$ cat config.mk
export PLATFORM = ihp-sg13g2
export DESIGN_NAME = commit_burst_arb_flat
export DESIGN_NICKNAME = d
export VERILOG_FILES = /design/src/rtl/commit_burst_arb_pkg.sv /design/src/rtl/commit_burst_arb_if.sv /design/src/rtl/starve_counter.sv /design/src/rtl/commit_burst_arb.sv /design/src/flat_wrapper.sv
export SDC_FILE = /design/constraint.sdc
export NUM_CORES = 1
export LEC_CHECK = 0
export BUFFER_PORTS_ARGS = -buffer_cell sg13g2_buf_2
export CELL_PAD_IN_SITES_DETAIL_PLACEMENT = 0
export CELL_PAD_IN_SITES_GLOBAL_PLACEMENT = 1
export CORE_MARGIN = 25
export CORE_UTILIZATION = 40
export CTS_CLUSTER_DIAMETER = 60
export CTS_CLUSTER_SIZE = 5
export DETAILED_ROUTE_END_ITERATION = 10
export PLACE_DENSITY_LB_ADDON = 0.1
export REMOVE_ABC_BUFFERS = 1
export SETUP_SLACK_MARGIN = 0.3
export SYNTH_ARGS = -nofsm -noshare
export SYNTH_HDL_FRONTEND = slang
export SYNTH_SLANG_ARGS = --single-unit
export TNS_END_PERCENT = 100
$ cat constraint.sdc
create_clock -name clk -period 3.7 [get_ports clk]
set_clock_uncertainty 0.05 [all_clocks]
set_input_delay 1.11 -clock clk [delete_from_list [all_inputs] [get_ports clk]]
set_output_delay 1.11 -clock clk [all_outputs]
set_load 0.02 [all_outputs]
$ cat src/rtl/commit_burst_arb_pkg.sv
// Shared types for the commit burst arbiter: FSM state, packet struct and index-width helper.
package commit_burst_arb_pkg;

    typedef enum logic [0:0] {
        StIdle,
        StLocked
    } commit_arb_state_e;

    // Widest payload the packet register can carry; DATAW must not exceed it.
    localparam int unsigned CommitDataW = 64;

    typedef struct packed {
        logic [CommitDataW-1:0] data;
        logic                   sop;
        logic                   eop;
    } commit_pkt_t;

    function automatic int unsigned idx_width(input int unsigned n);
        return (n <= 1) ? 1 : $clog2(n);
    endfunction

endpackage

$ cat src/rtl/commit_burst_arb_if.sv
// Requester-side and commit-side bus of the commit burst arbiter.
interface commit_burst_arb_if #(
    parameter int unsigned NUM_REQS = 4,
    parameter int unsigned DATAW    = 64
);
    localparam int unsigned IDXW = commit_burst_arb_pkg::idx_width(NUM_REQS);

    logic [NUM_REQS-1:0]       valid_in;
    logic [NUM_REQS*DATAW-1:0] data_in;
    logic [NUM_REQS-1:0]       sop_in;
    logic [NUM_REQS-1:0]       eop_in;
    logic [NUM_REQS-1:0]       ready_in;
    logic                      valid_out;
    logic [DATAW-1:0]          data_out;
    logic                      sop_out;
    logic                      eop_out;
    logic                      ready_out;
    logic [IDXW-1:0]           sel_out;
    logic                      locked;

    modport slave (
        input  valid_in, data_in, sop_in, eop_in, ready_out,
        output ready_in, valid_out, data_out, sop_out, eop_out, sel_out, locked
    );

    modport master (
        output valid_in, data_in, sop_in, eop_in, ready_out,
        input  ready_in, valid_out, data_out, sop_out, eop_out, sel_out, locked
    );

endinterface

$ cat src/rtl/starve_counter.sv
// Saturating wait counter; sat flags a requester that has waited STARVE_LIMIT cycles.
module starve_counter #(
    parameter int unsigned LIMIT = 15
) (
    input  logic clk,
    input  logic reset,
    input  logic clr,
    input  logic inc,
    output logic sat
);
    localparam int unsigned CntW = $clog2(LIMIT + 1);

    logic [CntW-1:0] cnt_q;

    assign sat = (cnt_q == CntW'(LIMIT));

    always_ff @(posedge clk) begin
        if (reset) begin
            cnt_q <= '0;
        end else if (clr) begin
            cnt_q <= '0;
        end else if (inc && !sat) begin
            cnt_q <= cnt_q + 1'b1;
        end
    end

endmodule

$ cat src/rtl/commit_burst_arb.sv
// Commit-lane arbiter with sop..eop burst locking, starvation promotion and a registered output.
module commit_burst_arb
    import commit_burst_arb_pkg::*;
#(
    parameter int unsigned NUM_REQS     = 4,
    parameter int unsigned DATAW        = 64,
    parameter int unsigned STARVE_LIMIT = 15
) (
    input logic               clk,
    input logic               reset,
    commit_burst_arb_if.slave bus
);
    localparam int unsigned IDXW = idx_width(NUM_REQS);

    commit_arb_state_e   state_q, state_d;
    logic [IDXW-1:0]     lock_idx_q, lock_idx_d;
    logic [NUM_REQS-1:0] sat, fire_vec, ready_vec;
    logic [IDXW-1:0]     idle_idx, grant_idx;
    logic                idle_any, can_load, fire;
    logic                grant_valid, grant_sop, grant_eop;
    logic [DATAW-1:0]    grant_data;
    commit_pkt_t         pkt_q;
    logic                valid_q;
    logic [IDXW-1:0]     sel_q;

    assign can_load = !valid_q || bus.ready_out;

    // Lowest valid index, overridden by the lowest saturated one; counters are pre-update.
    always_comb begin
        idle_idx = '0;
        idle_any = 1'b0;
        for (int i = int'(NUM_REQS) - 1; i >= 0; i--) begin
            if (bus.valid_in[i]) begin
                idle_idx = IDXW'(i);
                idle_any = 1'b1;
            end
        end
        for (int i = int'(NUM_REQS) - 1; i >= 0; i--) begin
            if (bus.valid_in[i] && sat[i]) begin
                idle_idx = IDXW'(i);
            end
        end
    end

    assign grant_idx = (state_q == StLocked) ? lock_idx_q : idle_idx;

    always_ff @(posedge clk) begin
        if (reset) begin
            state_q    <= StIdle;
            lock_idx_q <= '0;
        end else begin
            state_q    <= state_d;
            lock_idx_q <= lock_idx_d;
        end
    end

    always_comb begin
        state_d    = state_q;
        lock_idx_d = lock_idx_q;
        unique case (state_q)
            StIdle: begin
                if (fire && grant_sop && !grant_eop) begin
                    state_d    = StLocked;
                    lock_idx_d = grant_idx;
                end
            end
            StLocked: begin
                if (fire && grant_eop) begin
                    state_d = StIdle;
                end
            end
            default: state_d = StIdle;
        endcase
    end

    always_comb begin
        ready_vec   = '0;
        grant_valid = 1'b0;
        grant_sop   = 1'b0;
        grant_eop   = 1'b0;
        grant_data  = '0;
        bus.locked  = (state_q == StLocked);
        for (int i = 0; i < int'(NUM_REQS); i++) begin
            if (IDXW'(i) == grant_idx) begin
                grant_valid  = bus.valid_in[i];
                grant_sop    = bus.sop_in[i];
                grant_eop    = bus.eop_in[i];
                grant_data   = bus.data_in[i*DATAW +: DATAW];
                ready_vec[i] = can_load && ((state_q == StLocked) || idle_any);
            end
        end
    end

    assign fire         = grant_valid && can_load;
    assign fire_vec     = bus.valid_in & ready_vec;
    assign bus.ready_in = ready_vec;

    for (genvar i = 0; i < NUM_REQS; i++) begin : g_starve
        starve_counter #(
            .LIMIT(STARVE_LIMIT)
        ) u_starve_counter (
            .clk  (clk),
            .reset(reset),
            .clr  (fire_vec[i]),
            .inc  (bus.valid_in[i] && !fire_vec[i]),
            .sat  (sat[i])
        );

        sop_mid_burst: assert property (@(posedge clk) disable iff (reset)
            (state_q == StLocked && lock_idx_q == IDXW'(i) && bus.valid_in[i]) |-> !bus.sop_in[i]);
    end

    always_ff @(posedge clk) begin
        if (reset) begin
            valid_q <= 1'b0;
            pkt_q   <= '0;
            sel_q   <= '0;
        end else if (fire) begin
            valid_q <= 1'b1;
            pkt_q   <= '{data: CommitDataW'(grant_data), sop: grant_sop, eop: grant_eop};
            sel_q   <= grant_idx;
        end else if (bus.ready_out) begin
            valid_q <= 1'b0;
        end
    end

    assign bus.valid_out = valid_q;
    assign bus.data_out  = pkt_q.data[DATAW-1:0];
    assign bus.sop_out   = pkt_q.sop;
    assign bus.eop_out   = pkt_q.eop;
    assign bus.sel_out   = sel_q;

    ready_onehot0: assert property (@(posedge clk) disable iff (reset) $onehot0(ready_vec));

endmodule

$ cat src/flat_wrapper.sv
// flat-port wrapper written by rule: the top's interface ports become plain ports
module commit_burst_arb_flat import commit_burst_arb_pkg::*;
#(
    parameter int unsigned NUM_REQS     = 4,
    parameter int unsigned DATAW        = 64,
    parameter int unsigned STARVE_LIMIT = 15
)
  (clk, reset, bus_valid_in, bus_data_in, bus_sop_in, bus_eop_in, bus_ready_out, bus_ready_in, bus_valid_out, bus_data_out, bus_sop_out, bus_eop_out, bus_sel_out, bus_locked);
  commit_burst_arb_if #(.NUM_REQS(NUM_REQS), .DATAW(DATAW)) bus_i ();
  input logic clk;
  input logic reset;
  input wire logic [$bits(bus_i.valid_in)-1:0] bus_valid_in;
  input wire logic [$bits(bus_i.data_in)-1:0] bus_data_in;
  input wire logic [$bits(bus_i.sop_in)-1:0] bus_sop_in;
  input wire logic [$bits(bus_i.eop_in)-1:0] bus_eop_in;
  input wire logic [$bits(bus_i.ready_out)-1:0] bus_ready_out;
  output wire logic [$bits(bus_i.ready_in)-1:0] bus_ready_in;
  output wire logic [$bits(bus_i.valid_out)-1:0] bus_valid_out;
  output wire logic [$bits(bus_i.data_out)-1:0] bus_data_out;
  output wire logic [$bits(bus_i.sop_out)-1:0] bus_sop_out;
  output wire logic [$bits(bus_i.eop_out)-1:0] bus_eop_out;
  output wire logic [$bits(bus_i.sel_out)-1:0] bus_sel_out;
  output wire logic [$bits(bus_i.locked)-1:0] bus_locked;
  assign bus_i.valid_in = bus_valid_in;
  assign bus_i.data_in = bus_data_in;
  assign bus_i.sop_in = bus_sop_in;
  assign bus_i.eop_in = bus_eop_in;
  assign bus_i.ready_out = bus_ready_out;
  assign bus_ready_in = bus_i.ready_in;
  assign bus_valid_out = bus_i.valid_out;
  assign bus_data_out = bus_i.data_out;
  assign bus_sop_out = bus_i.sop_out;
  assign bus_eop_out = bus_i.eop_out;
  assign bus_sel_out = bus_i.sel_out;
  assign bus_locked = bus_i.locked;
  commit_burst_arb #(.NUM_REQS(NUM_REQS), .DATAW(DATAW), .STARVE_LIMIT(STARVE_LIMIT)) u_core (.clk(clk), .reset(reset), .bus(bus_i));
endmodule
Word-level counts from Yosys, hierarchy flattened --
Cells that the tools add are included. W data, S select, Z words.
Storage, ports and cells: input bits 271, output and inout bits 74, logic and storage cells 98, bits in registers 88
Cells by class: equal/unequal tests 7, bitwise operators 2, reductions and logical operators 36, mux-type cells 38, $add $sub $neg 4
Operator list (number):
- $mux W64 | 4
- $mux W1 | 24
- $mux W2 | 9
- $logic_and A1 B1 Y1 | 17
- $add A4 B1 Y4 const B | 4
- $eq A4 B4 Y1 const B | 4
- $logic_not A1 Y1 | 10
- $reduce_or A2 Y1 | 4
- $and A4 B4 Y4 | 1
- $eq A2 B2 Y1 const A | 2
- $eq A1 B2 Y1 const A | 1
- $logic_not A2 Y1 | 1
- $logic_or A1 B1 Y1 | 2
- $pmux W1 S2 | 1
- $reduce_and A2 Y1 | 1
- $reduce_bool A2 Y1 | 1
- $not A1 Y1 | 1

Logic depth before layout (Yosys ltp) --
Gate-level depths: netlist (run 1).
word-level depth 19, gate-level depth with buffers 14, gate-level depth less buffers 8

By module --
Synthesis (run 1) repeated with hierarchy kept, for this count alone.
Second synthesis, totals: cell total of the unflattened synthesis 543, area total of the unflattened synthesis 10922.5 um2
By module, submodules not included:
- commit_burst_arb | area an instance 9434.7 um2, cells an instance 455, seq. area each 3527.2 um2, times used 1
- starve_counter | area an instance 372.0 um2, cells an instance 22, seq. area each 196.0 um2, times used 4

Worst setup path before layout (run 1) --
OpenSTA, ideal clock, no wires.
path kind input to output, from input bus_valid_in[1], to output bus_ready_in[2], setup slack 0.394 ns, data required time 2.540 ns, path buffers 4, data arrival time 2.146 ns, stages 10, path through buf_4 inv_2 nor3_2 o21ai_1 o21ai_1 buf_2 buf_2 buf_8 nand2b_1 inv_1
On the way: word-level cells in the longest chain between the ends 9, elaborated cells on any way between the ends 14, classes of those cells eq/ne (1); mux (10); reduce/logical (3)
RTL lines:
- start: declaration | line flat_wrapper.sv:12 | input wire logic [$bits(bus_i.valid_in)-1:0] bus_valid_in;
- $mux W2 (2 in a row) | line commit_burst_arb.sv:33 | if (bus.valid_in[i]) begin
- $mux W2 (4 in a row) | line commit_burst_arb.sv:39 | if (bus.valid_in[i] && sat[i]) begin
- $mux W2 | line commit_burst_arb.sv:45 | assign grant_idx = (state_q == StLocked) ? lock_idx_q : idle_idx;
- $eq A2 B2 Y1 | line commit_burst_arb.sv:84 | if (IDXW'(i) == grant_idx) begin
- $mux W1 * | line commit_burst_arb.sv:84
- end: declaration | line flat_wrapper.sv:17 | output wire logic [$bits(bus_i.ready_in)-1:0] bus_ready_in;
Every way passes the cells marked *; elsewhere a longest branch is shown, timed or not.

Worst setup path after layout (run 1) --
from input bus_valid_in[1], to output bus_ready_in[0]
On the way: word-level cells in the longest chain between the ends 9, elaborated cells on any way between the ends 14, classes of those cells mux (10); reduce/logical (4)
RTL lines (line):
- $mux W2 (2 in a row) | commit_burst_arb.sv:33
- $mux W2 (4 in a row) | commit_burst_arb.sv:39
- $mux W2 | commit_burst_arb.sv:45
- $logic_not A2 Y1 | commit_burst_arb.sv:84
- $mux W1 * | commit_burst_arb.sv:84
Marked as above.

==> run metrics, run 1 <==
outcome=finished with violations; failing checks=fanout limit; Arr. time, crit path=2.16 ns; CTS tree=done; Hold WS=0.2449 ns; ratio of cells with drive above 1 in the final layout=40.37%; core area=25760 µm²; min Tclk post-route=3.316 ns; post-synthesis sequential area ratio=40.51%; input/output buffers=344; Top Usage Layer GRT=Metal2; Worst EP required=2.54 ns; Root Buffer Master=buf_8; Synth Cell Area=10640 µm²; WS Path Type=in -> out; Clock Tree Buf Depth=2; cell count after synthesis=547; Setup TNS=0 ns; DRC viols=0; CTS clk-pin slew, worst paths=0.03 ns; commonest cells after routing, fill and taps aside=buf_2, nand2_1, dfrbpq_1, tiehi, buf_1; Placed Cells=986; final setup violating endpoints=0; crit-path max FO=7; antenna-violating nets left=0; Worst R2R Start=u_core.g_starve[1].u_starve_counter.cnt_q[1]; nets=1283; flip-flop and latch area=4311 µm²; leading cell type in the layout, fill and taps excluded=buf_2; starting density of the core=41.31%; ANT cells=0; ranking of synthesized cells by area=dfrbpq_1, mux4_1, nand2_1, a21oi_1, a21oi_2; final period utilization=89.62%; Multi-input gate area=5487 µm²; Metal2 Use GR=22.37%; Slew headroom=85.24%; drt wl/cell=32.86 µm; largest net degree at the start of global routing=17; Top Family by Delay on Critical Path=buffers and inverters; Pwr per Cell Area=209.9 nW/µm²; crit path max-delay cell type=o21ai_1; total congestion overflow=0; Final Hold Viols=0; Initial DRC Count=336; GR Util Metal4=0%; Avg Inst Size Synth=19.45 µm²; CP startpoint=bus_valid_in[1]; post-synthesis register bit count=88; drt pass-1 iters=4; Top FF cell, synth=dfrbpq_1; Post-Place Setup Slack=0.2329 ns; Setup crit end kind=output pin; # Taps=0; Leak=775.4 nW; max-cap viol count=0; post-synth top area share=40.51%; Finished Layout Cells=1018; gpl congestion=0.6456; number of CTS-inserted buffers=17; setup repair after global routing missed its margin=no; crit-path cells=buf_2, inv_2, nor3_2, o21ai_1, o21ai_1, buf_1, or2_1, inv_1, buf_2; final core utilization=58.21%; max-slew violation count=0; via-per-instance ratio=5.599; Hold Crit Class=reg -> reg; sinks on the clock net=88; WP buf/inv=5; via count=5700; overall routing resource usage=9.470%; fin area=14990 µm²; detailed-route wire length=33.45 mm; synthesis-to-layout area growth=40.89%; initial antenna violation count=0; Tot Pwr=3.147 mW; Peak VDD IR=5.389 mV; CTS H-tree lvls=4; Hold Buf Count CTS=0; global routing usage on Metal3=16.13%; worst setup margin=0.3842 ns; cell taking the most area after synthesis=dfrbpq_1; Die Width=213.1 µm; Max stage delay on crit path=0.17 ns; first-pass GRT wire length=47.10 mm; worst-skew pair later-pin latency=0.30 ns; actual slew at the worst max-slew pin=0.3700 ns; Fmax=301.6 MHz; die height=213.1 µm; DPL Wire Length=28.72 mm; I/O pin count=345; Synth Warn #=1; post-synth cell types=32; FILL cells=1396; max-fanout violation count=1; Worst Hold Launch=u_core.bus.data_out[27]; area post-placement=14140 µm²; CP startpoint kind=input port; Cell Rows=42; vias in the first global route=6263; die area=45410 µm²
-- worst paths after layout --
path,slack (ns),endpoint,depth (start not counted)
worst max register to register,1.14,u_core.bus.data_out[24],12
worst min register to register,0.24,u_core.bus.data_out[27],2
worst min-delay path,0.24,u_core.bus.data_out[27],2
worst max-delay path,0.38,bus_ready_in[0],9
-- registers in the layout (all words and copies together) (netlist names) --
signal / flops
u_core.g_starve.u_starve_counter.cnt_q: 16
u_core.bus.sop_out: 1
u_core.bus.eop_out: 1
u_core.lock_idx_q: 2
u_core.bus.data_out: 64
u_core.bus.locked: 1
u_core.bus.valid_out: 1
u_core.bus.sel_out: 2
-- cells by family (layout without fill, tap and decap cells) --
group,count (synthesis),count (layout),share of synthesized area (%)
AO/OA/AOI/OAI,112,112,11.47
buffers and inverters,74,458,7.945
flip-flops,88,88,40.51
multiplexers,70,70,24.31
other,1,88,0.06820
AND/OR/NAND/NOR,202,202,15.69
-- cell type report --
type	instances	share of cell area (%)
Clock buffer	17	4.998
Clock inverter	8	0.2905
Inverter	18	0.6656
Multi-Input combinational cell	384	36.60
Sequential cell	88	28.75
Tie cell	88	4.260
Timing Repair Buffer	415	24.43
-- worst min-delay path, stage by stage (launching register included) --
cell,delay (ns)
dfrbpq_1,0.17
nand2_1,0.03
a21oi_1,0.05
-- synth_stat cells (2+ instances only) --
| cell type | count |
|---|---|
| nor2b_1 | 3 |
| nand2b_1 | 6 |
| dfrbpq_1 | 88 |
| a221oi_1 | 15 |
| nand2_2 | 20 |
| buf_16 | 2 |
| buf_2 | 21 |
| a22oi_1 | 2 |
| nor2_1 | 10 |
| or2_1 | 6 |
| nand4_1 | 4 |
| nand2_1 | 122 |
| mux4_1 | 66 |
| buf_4 | 4 |
| o21ai_1 | 9 |
| inv_1 | 17 |
| mux2_1 | 4 |
| and2_1 | 4 |
| a21oi_1 | 63 |
| nor3_1 | 8 |
| buf_8 | 12 |
| a21oi_2 | 20 |
| a21o_1 | 3 |
| nand3_1 | 14 |
| buf_1 | 17 |
-- metal layers --
layer | part of all wire, % | wire [µm]
Metal5 | 0 | 0
Metal4 | 1.4 | 466
Metal3 | 48 | 16110
Metal2 | 50 | 16880
-- where the power goes --
group | switching (mW) | internal, mW | total, mW
combinational | 0.362 | 0.358 | 0.721
clock | 0.308 | 0.654 | 0.962
sequential | 0.0399 | 1.42 | 1.46
total | 0.710 | 2.44 | 3.15
-- repair_timing --
item	4_1_cts	5_1_grt
pin swaps	1	3
endpoints found under the setup margin	4	4
resized for setup	1	2
setup buffers	2	5
(Power assumes the default switching activity.)
==> run 2, diff against run 1 <==
--- a/config.mk
+++ b/config.mk
@@ -18,5 +18,6 @@
 export SETUP_SLACK_MARGIN = 0.3
 export SYNTH_ARGS = -nofsm -noshare
 export SYNTH_HDL_FRONTEND = slang
+export SYNTH_HIERARCHICAL = 1
 export SYNTH_SLANG_ARGS = --single-unit
 export TNS_END_PERCENT = 100
==> run metrics, run 2 <==
outcome=finished with violations; failing checks=fanout limit; most frequent cell after synthesis=nand2_1; ranking of synthesized cells by area=dfrbpq_1, mux4_1, nand2_1, a21oi_2, nand2_2; WS Path Type=in -> out; global routing usage on Metal3=14.39%; nets=1280; post-synthesis sequential area ratio=39.47%; synthesis-to-layout area growth=38.85%; Avg Inst Size Synth=20.12 µm²; setup repair after global routing missed its margin=no; final period utilization=88.25%; post-synth top area share=39.47%; max reg flops=64; Pwr per Cell Area=205.7 nW/µm²; largest net degree at the start of global routing=17; Top FF cell, synth=dfrbpq_1; I/O pin count=345; CTS tree=done; final setup violating endpoints=0; crit-path max FO=7; Clock Tree Buf Depth=2; max-cap viol count=0; Hold Buf Count CTS=0; commonest cells after routing, fill and taps aside=buf_2, nand2_1, dfrbpq_1, tiehi, mux4_1; CTS clk-pin slew, worst paths=0.03 ns; max-slew violation count=0; worst-skew pair later-pin latency=0.30 ns; Root Buffer Master=buf_8; Peak VDD IR=2.037 mV; # Taps=0; Synth Cell Area=10920 µm²; Final Hold Viols=0; leading cell type in the layout, fill and taps excluded=buf_2; input/output buffers=344; cell taking the most area after synthesis=dfrbpq_1; Metal2 Use GR=22.93%; via count=5454; post-synthesis register bit count=88; post-synth cell types=31; Max stage delay on crit path=0.19 ns; Tot Pwr=3.119 mW; die height=215.2 µm; crit-path cells=buf_2, inv_1, a221oi_1, nand3b_1, and2_2, buf_4, and2_1, buf_2; GR Util Metal4=0%; Setup crit end kind=output pin; area post-placement=14340 µm²; first-pass GRT wire length=46.08 mm; Arr. time, crit path=2.11 ns; initial antenna violation count=0; CP startpoint kind=input port; gpl congestion=0.6034; ratio of cells with drive above 1 in the final layout=44.53%; Synth Warn #=8; antenna-violating nets left=0; min Tclk post-route=3.265 ns; Hold Crit Class=reg -> reg; FILL cells=1506; core area=26760 µm²; cell count after synthesis=543; total congestion overflow=0; die area=46330 µm²; actual slew at the worst max-slew pin=0.3931 ns; Slew headroom=84.32%; crit path max-delay cell type=a221oi_1; Hold WS=0.2475 ns; ANT cells=0; Post-synth top cells=nand2_1, dfrbpq_1, mux4_1; Top Usage Layer GRT=Metal2; overall routing resource usage=9.101%; Worst EP required=2.54 ns; DRC viols=0; Fmax=306.3 MHz; drt wl/cell=32.47 µm; most frequent cell on the critical path=buf_2; drt pass-1 iters=4; DPL Wire Length=28.67 mm; max-fanout violation count=1; Leak=818.4 nW; Cell Rows=43; fin area=15170 µm²; via-per-instance ratio=5.373; starting density of the core=40.82%; detailed-route wire length=32.95 mm; reg2reg setup slack=1.17 ns; Die Width=215.2 µm; CTS H-tree lvls=4; final core utilization=56.68%; Initial DRC Count=279; vias in the first global route=5905; sinks on the clock net=88; number of CTS-inserted buffers=17
-- run 2: report_power, final --
part           switching (mW)  internal (mW)
combinational           0.361          0.343
clock                   0.303          0.654
sequential             0.0357           1.42
total                   0.700           2.42
-- run 2: kinds of logic after synthesis --
| group | Yosys count | synth area share [%] |
|---|---|---|
| and+or+nand+nor | 219 | 17.53 |
| AOI/OAI and AO/OA | 100 | 10.85 |
| DFF | 88 | 39.47 |
| muxes | 77 | 24.49 |
| buffers and inverters | 54 | 7.342 |
| other | 5 | 0.3322 |
-- run 2: area by class of cell --
cell class | count | area, µm² | share of cell area (%)
clock buffers | 17 | 749.3 | 4.941
multi-input cells | 396 | 5775 | 38.08
clock inverters | 8 | 43.55 | 0.2871
flip-flops and latches | 88 | 4311 | 28.42
inverters | 11 | 59.88 | 0.3948
tie cells | 88 | 638.7 | 4.211
repair buffers | 407 | 3589 | 23.66
-- run 2: what timing repair did --
| action | 4_1_cts | 5_1_grt |
|---|---|---|
| resized for setup | 0 | 2 |
| setup buffers | 0 | 3 |
| endpoints found under the setup margin | 0 | 3 |
| endpoints found under the hold margin | 0 | 0 |
-- run 2: final timing paths --
path | start | to | depth (start not counted)
worst max-delay path | bus_valid_in[0] | bus_ready_in[2] | 8
worst min register to register | u_core/bus.data_out[11] | u_core/bus.data_out[11] | 2
worst max register to register | u_core/g_starve[3].u_starve_counter/cnt_q[0] | u_core/bus.data_out[9] | 11
worst min-delay path | u_core/bus.data_out[11] | u_core/bus.data_out[11] | 2
-- run 2: critical path: cells and delay by family --
family                 cells  cell delay, ns
AO/OA/AOI/OAI              1            0.19
buffers and inverters      4            0.41
AND/OR/NAND/NOR            3            0.41
-- run 2: per-stage QoR --
stage / TNS [ns] / setup WS, ns / std cells
after floorplan: -168.64 / -2.539 / 583
after global placement: 0 / 0.3608 / 987
after detailed placement: 0 / 0.3154 / 987
after CTS: 0 / 0.3110 / 1012
after global routing: 0 / 0.3368 / 1015
final: 0 / 0.4349 / 1015
-- run 2: layer usage --
| layer | routed length [µm] | share of wire [%] |
|---|---|---|
| Metal5 | 0 | 0 |
| Metal4 | 273 | 0.83 |
| Metal3 | 14410 | 44 |
| Metal2 | 18270 | 55 |
